### src/rtl/fp_add_arbiter.sv
// Four-way round-robin front end that time-shares one multi-cycle FP adder.
// Optional watchdog on the adder wait: define FP_ADD_ARBITER_TIMEOUT_EN.
module fp_add_arbiter #(
    parameter int unsigned TIMEOUT_CYCLES = 255,
    parameter logic [7:0]  FP_OPCODE      = 8'd253
) (
    input  logic         clk,
    input  logic         reset,
    input  logic [3:0]   req_valid,
    input  logic [127:0] req_dataa,
    input  logic [127:0] req_datab,
    output logic [3:0]   req_ready,
    output logic [3:0]   rsp_valid,
    output logic [31:0]  rsp_result,
    output logic         rsp_error,
    output logic         fp_start,
    output logic         fp_clk_en,
    output logic [31:0]  fp_dataa,
    output logic [31:0]  fp_datab,
    output logic [7:0]   fp_n,
    input  logic         fp_done,
    input  logic [31:0]  fp_result,
    output logic         busy
);

    typedef enum logic [1:0] {IDLE, ISSUE, WAIT, RESP} state_t;

    state_t      state;
    state_t      state_next;
    logic [1:0]  last_served;
    logic [1:0]  index;
    logic [31:0] op_a;
    logic [31:0] op_b;
    logic [31:0] result_q;
    logic        grant_found;
    logic [1:0]  grant_idx;
    logic [1:0]  cand;
    logic        timed_out;

    // Search starts one past the last requester served so every requester gets a turn.
    always_comb begin
        grant_found = 1'b0;
        grant_idx   = 2'd0;
        cand        = 2'd0;
        for (int k = 1; k <= 4; k++) begin
            cand = last_served + 2'(k);
            if (!grant_found && req_valid[cand]) begin
                grant_found = 1'b1;
                grant_idx   = cand;
            end
        end
    end

`ifdef FP_ADD_ARBITER_TIMEOUT_EN
    localparam int CW = (TIMEOUT_CYCLES > 1) ? $clog2(TIMEOUT_CYCLES) : 1;

    logic [CW-1:0] wait_count;
    logic          error_q;

    assign timed_out = (state == WAIT) && !fp_done &&
                       (wait_count == CW'(TIMEOUT_CYCLES - 1));

    always_ff @(posedge clk or posedge reset) begin
        if (reset) begin
            wait_count <= '0;
            error_q    <= 1'b0;
        end else if (state == ISSUE) begin
            wait_count <= '0;
            error_q    <= 1'b0;
        end else if (state == WAIT) begin
            if (fp_done) begin
                error_q <= 1'b0;
            end else if (timed_out) begin
                error_q <= 1'b1;
            end else begin
                wait_count <= wait_count + 1'b1;
            end
        end
    end

    assign rsp_error = (state == RESP) && error_q;
`else
    assign timed_out = 1'b0;
    assign rsp_error = 1'b0;
`endif

    always_ff @(posedge clk or posedge reset) begin
        if (reset) begin
            state <= IDLE;
        end else begin
            state <= state_next;
        end
    end

    always_comb begin
        state_next = state;
        case (state)
            IDLE:    if (grant_found) state_next = ISSUE;
            ISSUE:   state_next = WAIT;
            WAIT:    if (fp_done || timed_out) state_next = RESP;
            RESP:    state_next = IDLE;
            default: state_next = IDLE;
        endcase
    end

    // A timeout substitutes a quiet NaN so the requester still gets a response.
    always_ff @(posedge clk or posedge reset) begin
        if (reset) begin
            last_served <= 2'd3;
            index       <= 2'd0;
            op_a        <= '0;
            op_b        <= '0;
            result_q    <= '0;
        end else begin
            case (state)
                IDLE: begin
                    if (grant_found) begin
                        index <= grant_idx;
                        op_a  <= req_dataa[{grant_idx, 5'd0} +: 32];
                        op_b  <= req_datab[{grant_idx, 5'd0} +: 32];
                    end
                end
                WAIT: begin
                    if (fp_done) begin
                        result_q <= fp_result;
                    end else if (timed_out) begin
                        result_q <= 32'h7FC0_0000;
                    end
                end
                RESP:    last_served <= index;
                default: ;
            endcase
        end
    end

    assign req_ready  = (state == IDLE && grant_found) ? (4'b0001 << grant_idx) : 4'b0000;
    assign rsp_valid  = (state == RESP) ? (4'b0001 << index) : 4'b0000;
    assign rsp_result = (state == RESP) ? result_q : 32'd0;
    assign fp_start   = (state == ISSUE);
    assign fp_clk_en  = (state == ISSUE) || (state == WAIT);
    assign fp_dataa   = op_a;
    assign fp_datab   = op_b;
    assign fp_n       = FP_OPCODE;
    assign busy       = (state != IDLE);

endmodule

### config.mk
export PLATFORM = asap7
export DESIGN_NAME = fp_add_arbiter
export DESIGN_NICKNAME = d
export VERILOG_FILES = /design/src/rtl/fp_add_arbiter.sv
export SDC_FILE = /design/constraint.sdc
export NUM_CORES = 1
export LEC_CHECK = 0
export BUFFER_PORTS_ARGS = -buffer_cell BUFx2_ASAP7_75t_R
export CAP_MARGIN = 5
export CORE_MARGIN = 1.2
export CORE_UTILIZATION = 43
export CORNER = WC
export CTS_CLUSTER_DIAMETER = 25
export DETAILED_ROUTE_END_ITERATION = 7
export PLACE_DENSITY = 0.76
export SYNTH_ARGS = -nofsm -noshare
export SYNTH_HDL_FRONTEND = slang
export SYNTH_SLANG_ARGS = --single-unit
### constraint.sdc
# times in ps, capacitances in fF
create_clock -name clk -period 1000 [get_ports clk]
set_input_delay 100 -clock clk [delete_from_list [all_inputs] [get_ports clk]]
set_output_delay 100 -clock clk [all_outputs]
set_load 2 [all_outputs]
==> results of run 1 <==
[critical path, delay by kind of cell, from the launching register on]
kind                   cells  cell delay [ps]
buffers and inverters      2               81
AO/OA/AOI/OAI              2              180
flip-flops                 1              137
AND/OR/NAND/NOR            1               82
[metrics by stage]
| stage | util (%) | hold slack (ps) |
|---|---|---|
| after global routing | 58.82 | 17.56 |
| after CTS | 58.82 | 21.52 |
| final | 58.82 | 27.19 |
| after floorplan | - | 104.0 |
| after detailed placement | 57.96 | 106.2 |
| after global placement | 57.96 | 105.6 |
[final cells by class]
| type | count | area share (%) |
|---|---|---|
| inverters | 74 | 2.407 |
| repair buffers | 413 | 22.13 |
| multi-input cells | 467 | 39.82 |
| clock buffers | 11 | 0.9693 |
| well taps | 112 | 2.386 |
| flip-flops and latches | 102 | 28.25 |
| clock inverters | 5 | 0.4900 |
| tie cells | 111 | 3.547 |
[path summary, 6_finish.rpt]
kind                                startpoint  cells after the start              to
worst max-delay path            last_served[1]                      5    req_ready[1]
worst min-delay path             fp_result[19]                      2    result_q[19]
worst max register to register  last_served[1]                      6    fp_datab[12]
worst min register to register     result_q[5]                      2     result_q[5]
max in group asynchronous                reset                      3  last_served[1]
min in group asynchronous                reset                      2    fp_datab[15]
[power breakdown]
part / leakage [nW] / switching [W] / internal [W]
logic: 940 / 0.000213 / 0.000213
clock network: 30.9 / 0.0000335 / 0.0000217
registers: 268 / 0.0000409 / 0.000173
total: 1240 / 0.000288 / 0.000408
[cell families (layout without fill, tap and decap cells)]
kind of cell | Yosys count | in the layout
XOR/XNOR | 2 | 2
flip-flops | 102 | 102
AO/OA/AOI/OAI | 181 | 181
buffers and inverters | 152 | 503
AND/OR/NAND/NOR | 284 | 284
other | 2 | 111
[synthesized netlist by cell type (6+ instances only)]
| master | count | area, sq um |
|---|---|---|
| NOR2x1 | 36 | 3.149 |
| AO221x1 | 65 | 9.477 |
| NAND2x1 | 101 | 8.835 |
| AND3x1 | 132 | 11.55 |
| AND2x2 | 7 | 0.6124 |
| INVx1 | 73 | 3.193 |
| OA31x2 | 65 | 14.22 |
| AOI21x1 | 6 | 0.6998 |
| DFFASRHQNx1 | 102 | 38.67 |
| BUFx3 | 11 | 0.9623 |
| BUFx2 | 62 | 4.520 |
| OA21x2 | 39 | 3.980 |
[sequential cells by signal, summed over array words and instances (netlist names)]
name,count
fp_dataa,32
fp_datab,32
result_q,32
index,2
last_served,2
state,2
[routing by layer]
layer	GRT usage [%]	routed length, um	up-vias
M7	0	0	-
M6	0	2	0
M5	6.117	285	6
M4	7.560	555	240
M3	20.05	1312	849
M2	24.90	1050	4716
M1	-	-	3334
[placed cells by master (no fill, tap or decap), types with 9 or more instances in the layout]
cell type,n
TIEHIx1,109
BUFx4,9
OA31x2,65
AO221x1,65
AND3x1,132
BUFx2,408
OA21x2,39
DFFASRHQNx1,102
INVx1,72
NAND2x1,101
NOR2x1,36
==> results.json, run 1 <==
{
  "pin_count": 411,
  "die_area_sq_um": 318.7,
  "portBuffers": 401,
  "dr.first_iter.drc_count": 277,
  "cpPeakStageDelay_ps": 137,
  "ys_seq_area_share_pct": 37.65,
  "path_cells": "INVx2 > AO221x2 > AO21x2 > AND3x1 > BUFx2",
  "synth_flop_cell": "DFFASRHQNx1",
  "cts_max_level": 3,
  "synthSimpleGateAreaFrac_pct": 24.38,
  "cp_slowest_cell": "DFFASRHQNx1",
  "critical_path.max_fanout": 47,
  "post_cts_resized": 0,
  "leakagePower_nw": 1239,
  "dp_hpwl_mm": 2.506,
  "slew_viol_final": 0,
  "clk_pin_slew_ps": 48,
  "tns_ps": 0,
  "path_class": "reg -> out",
  "ctsRootBufferMaster": "BUFx4",
  "fin_skew_ps": 6.660,
  "regArea_sq_um": 38.67,
  "n_fill_cell": 1278,
  "fin_area_sq_um": 136.9,
  "cts_tree": "done",
  "first_global_vias": 8585,
  "finalCritPeriodShare_pct": 69.98,
  "cts_setup_buffers": 0,
  "routed_via_density": 7.062,
  "areaGrowthSynthToFinish_pct": 33.30,
  "place_inst": 1279,
  "required_ps": 900,
  "place_ws_ps": 388.2,
  "design_power_total_w": 0.0006972,
  "rows": 56,
  "arrival_ps": 600,
  "fmax_mhz": 1429,
  "hold_viol_final": 0,
  "synth_cell_types": 26,
  "synth_xor_area_share_pct": 0.3124,
  "hp-class": "in -> reg",
  "synth_comb_area_leader": "compound AO/OA/AOI/OAI gates",
  "globalplace.congestion": 0.5811,
  "grt_max_degree": 77,
  "hold_buffers": 0,
  "ff2ff_setup_slack_ps": 365,
  "tightestPinTransition_ps": 286.6,
  "cts_buffer_depth": 2,
  "drc": 0,
  "clk_latency_ps": 97,
  "cts_made_buffers": 9,
  "final_cells": 1295,
  "maxCapViolCount": 0,
  "diodes": 0,
  "place_area_sq_um": 134.9,
  "p_per_area_nw_per_um2": 5093,
  "dieWidth_um": 17.85,
  "cts.sinks": 102,
  "worst_slack_ps": 300.2,
  "core_sq_um": 232.7,
  "synth_cells": 723,
  "maxSlewHeadroom_pct": 10.42,
  "status": "finished, final reports clean",
  "synth_compound_area_share_pct": 28.35,
  "startpoint_type": "flop",
  "min_period_ps": 699.8,
  "cp-end-kind": "output pin",
  "multiInputGateArea_sq_um": 54.50,
  "synth-adder-area-share_pct": 0,
  "vias": 9145,
  "grt_use_total_pct": 11.71,
  "synth_seq_cells": 102,
  "dieHeight_um": 17.85,
  "rsz0062_at_grt": "no",
  "routed_wl_mm": 3.206,
  "dr.pass1.iters": 4,
  "start_util_pct": 44.13,
  "final-setup-viol-count": 0,
  "grt-ovfl-total": 0,
  "syn_area_per_cell_sq_um": 0.1420,
  "yosys_warnings": 1,
  "wl_per_cell_um": 2.476,
  "grt_pass1_wl_mm": 4.714,
  "drtAntennaViolNets": 0,
  "synth_area_sq_um": 102.7,
  "synth-async-reset-ratio_pct": 100.0,
  "drive_gt1_share_pct": 46.75,
  "peakVddDrop_mv": 1.785,
  "nets": 1473
}
(Power assumes the default switching activity.)
==> run 2: changes to the inputs <==
ABC_AREA = 1   (was unset)
PLACE_DENSITY = 0.75   (was 0.76)
clock period = 640 ps   (was 1000 ps; I/O delays follow)
==> run 2 against run 1 <==
Clock-buffer cell count fell by 1; combinational power grew to 3.3 times the previous value; routed wire length increased by 16%; sequential share of layout area down 5.9 points; global-route usage decreased by 0.19 points; non-clock buffer count is 128 higher; cell area is 26% higher; sequential power grew 43%; clock power increased by 56%; final cell count grew 36%; critical endpoint unchanged; highest routed layer is now M5.
==> results.json, run 2 <==
{
  "status": "finished, final reports clean",
  "ys_seq_area_share_pct": 30.40,
  "place_inst": 1660,
  "yosysMostFrequentCell": "AOI21x1",
  "hold_viol_final": 0,
  "maxSlewHeadroom_pct": 30.79,
  "cpPeakStageDelay_ps": 104,
  "globalplace.congestion": 0.6041,
  "fin_area_sq_um": 173.0,
  "dieHeight_um": 19.60,
  "portBuffers": 401,
  "startpoint_type": "flop",
  "cp_slowest_cell": "DFFASRHQNx1",
  "nets": 1922,
  "clk_pin_slew_ps": 51,
  "tns_ps": 0,
  "rows": 63,
  "rsz0062_at_grt": "yes",
  "path_cells": "BUFx6f > XOR2x1 > INVx2 > BUFx2 > NAND3x1 > OAI21x1 > NOR2x1 > AND2x4 > BUFx12f > AND3x1 > BUFx3",
  "ctsRootBufferMaster": "BUFx4",
  "yosys-top-cells-area": "DFFASRHQNx1, AOI21x1, NOR2x1",
  "grt_pass1_wl_mm": 5.672,
  "drtAntennaViolNets": 0,
  "post-route-util_pct": 59.43,
  "synth_top_area_share_pct": 30.40,
  "die_area_sq_um": 384.1,
  "routed_wl_mm": 3.703,
  "synth_cells": 1058,
  "slew_viol_final": 0,
  "final-setup-viol-count": 0,
  "cts.sinks": 102,
  "whs_ps": 6.474,
  "clk_latency_ps": 100,
  "dieWidth_um": 19.60,
  "finalCritPeriodShare_pct": 99.27,
  "cp-end-kind": "output pin",
  "areaGrowthSynthToFinish_pct": 36.02,
  "yosysTopAreaCell": "DFFASRHQNx1",
  "syn_area_per_cell_sq_um": 0.1202,
  "drc": 0,
  "final_common_cell": "BUFx2",
  "min_period_ps": 635.3,
  "required_ps": 576,
  "final_cells": 1758,
  "place_area_sq_um": 162.9,
  "fmax_mhz": 1574,
  "p_per_area_nw_per_um2": 10280,
  "core_sq_um": 291.2,
  "grt_use_total_pct": 11.52,
  "critical_path.max_fanout": 7,
  "leakagePower_nw": 1713,
  "cts_tree": "done",
  "routed_via_density": 6.464,
  "synth_seq_cells": 102,
  "maxCapViolCount": 0,
  "synthTopCellsByCount": "AOI21x1, NOR2x1, NAND2x1",
  "dp_hpwl_mm": 2.978,
  "path_class": "reg -> out",
  "dr.pass1.iters": 4,
  "yosys_warnings": 1,
  "tightestPinTransition_ps": 221.5,
  "cts_made_buffers": 9,
  "cts_max_level": 3,
  "synth-async-reset-ratio_pct": 100.0,
  "cts_buffer_depth": 2,
  "hp-class": "in -> reg",
  "synth_flop_cell": "DFFASRHQNx1",
  "grt-ovfl-total": 0,
  "grt_max_degree": 43,
  "m4_length_um": 497,
  "diodes": 0,
  "first_global_vias": 10990,
  "synth_cell_types": 24,
  "start_util_pct": 43.69,
  "wl_m3_mm": 1.633,
  "pin_count": 411,
  "drt-m2-wl_mm": 1.223,
  "vias": 11360,
  "dr.first_iter.drc_count": 174,
  "peakVddDrop_mv": 4.037,
  "wl_per_cell_um": 2.106,
  "mostFrequentLayoutCells": "BUFx2, AOI21x1, NOR2x1, NAND2x1, INVx1",
  "arrival_ps": 571,
  "synth_area_sq_um": 127.2,
  "fin_skew_ps": 8.546,
  "drive_gt1_share_pct": 37.87
}
[run 2: final timing paths]
kind / start / end / slack (ps) / depth (start not counted)
worst max-delay path: last_served[0] / req_ready[1] / 5 / 11
worst max register to register: last_served[0] / fp_dataa[26] / 22 / 14
worst min register to register: fp_datab[27] / fp_datab[27] / 101 / 3
min in group asynchronous: reset / fp_dataa[15] / 20 / 3
max in group asynchronous: reset / result_q[4] / 450 / 4
worst min-delay path: req_dataa[114] / fp_dataa[18] / 6 / 5
[run 2: repair_timing]
item | 4_1_cts | 5_1_grt
endpoints found under the setup margin | 4 | 43
setup buffers | 17 | 10
hold buffers | 53 | 0
cloned | 2 | 0
resized for setup | 12 | 31
hold endpoints to repair | 90 | 0
pin swaps | 11 | 17
[run 2: stage by stage]
stage	setup slack, ps	power [W]
final	4.665	0.001778
after global routing	-19.89	0.001868
after CTS	0.1534	0.001755
after detailed placement	28.49	0.001627
after global placement	42.27	0.001614
after floorplan	71.49	0.001393
[run 2: metal layers]
metal / track usage (%) / vias to the layer above / part of all wire, %
M1: - / 4358 / -
M2: 24.58 / 5859 / 33
M3: 21.25 / 887 / 44
M4: 4.830 / 259 / 13
M5: 6.423 / 0 / 9.4
M6: 0 / 0 / 0
M7: 0 / - / 0
[run 2: critical path, delay by kind of cell (launching register included)]
family                 cells  cell delay (ps)
AND/OR/NAND/NOR            4              131
XOR/XNOR                   1               52
flip-flops                 1              104
AO/OA/AOI/OAI              1               20
buffers and inverters      5              161
[run 2: final cells by class]
type / count / area (sq um)
Fill cell: 1594 / 118.1
Clock inverter: 6 / 1.064
Tie cell: 111 / 4.855
Inverter: 128 / 5.759
Sequential cell: 102 / 38.67
Timing Repair Buffer: 541 / 42.14
Multi-Input combinational cell: 734 / 75.76
Clock buffer: 10 / 1.123
Tap cell: 126 / 3.674
[run 2: where the power goes]
group | internal (W) | total (W) | switching, W
Clock | 0.0000305 | 0.0000861 | 0.0000556
Combinational | 0.000536 | 0.00139 | 0.000849
Sequential | 0.000272 | 0.000307 | 0.0000343
[run 2: kinds of logic after synthesis]
group                  share of synthesized area (%)
buffers and inverters                          10.58
flip-flops                                     30.40
AO/OA/AOI/OAI                                  31.06
other                                        0.06877
XOR/XNOR                                      0.3897
AND/OR/NAND/NOR                                27.51
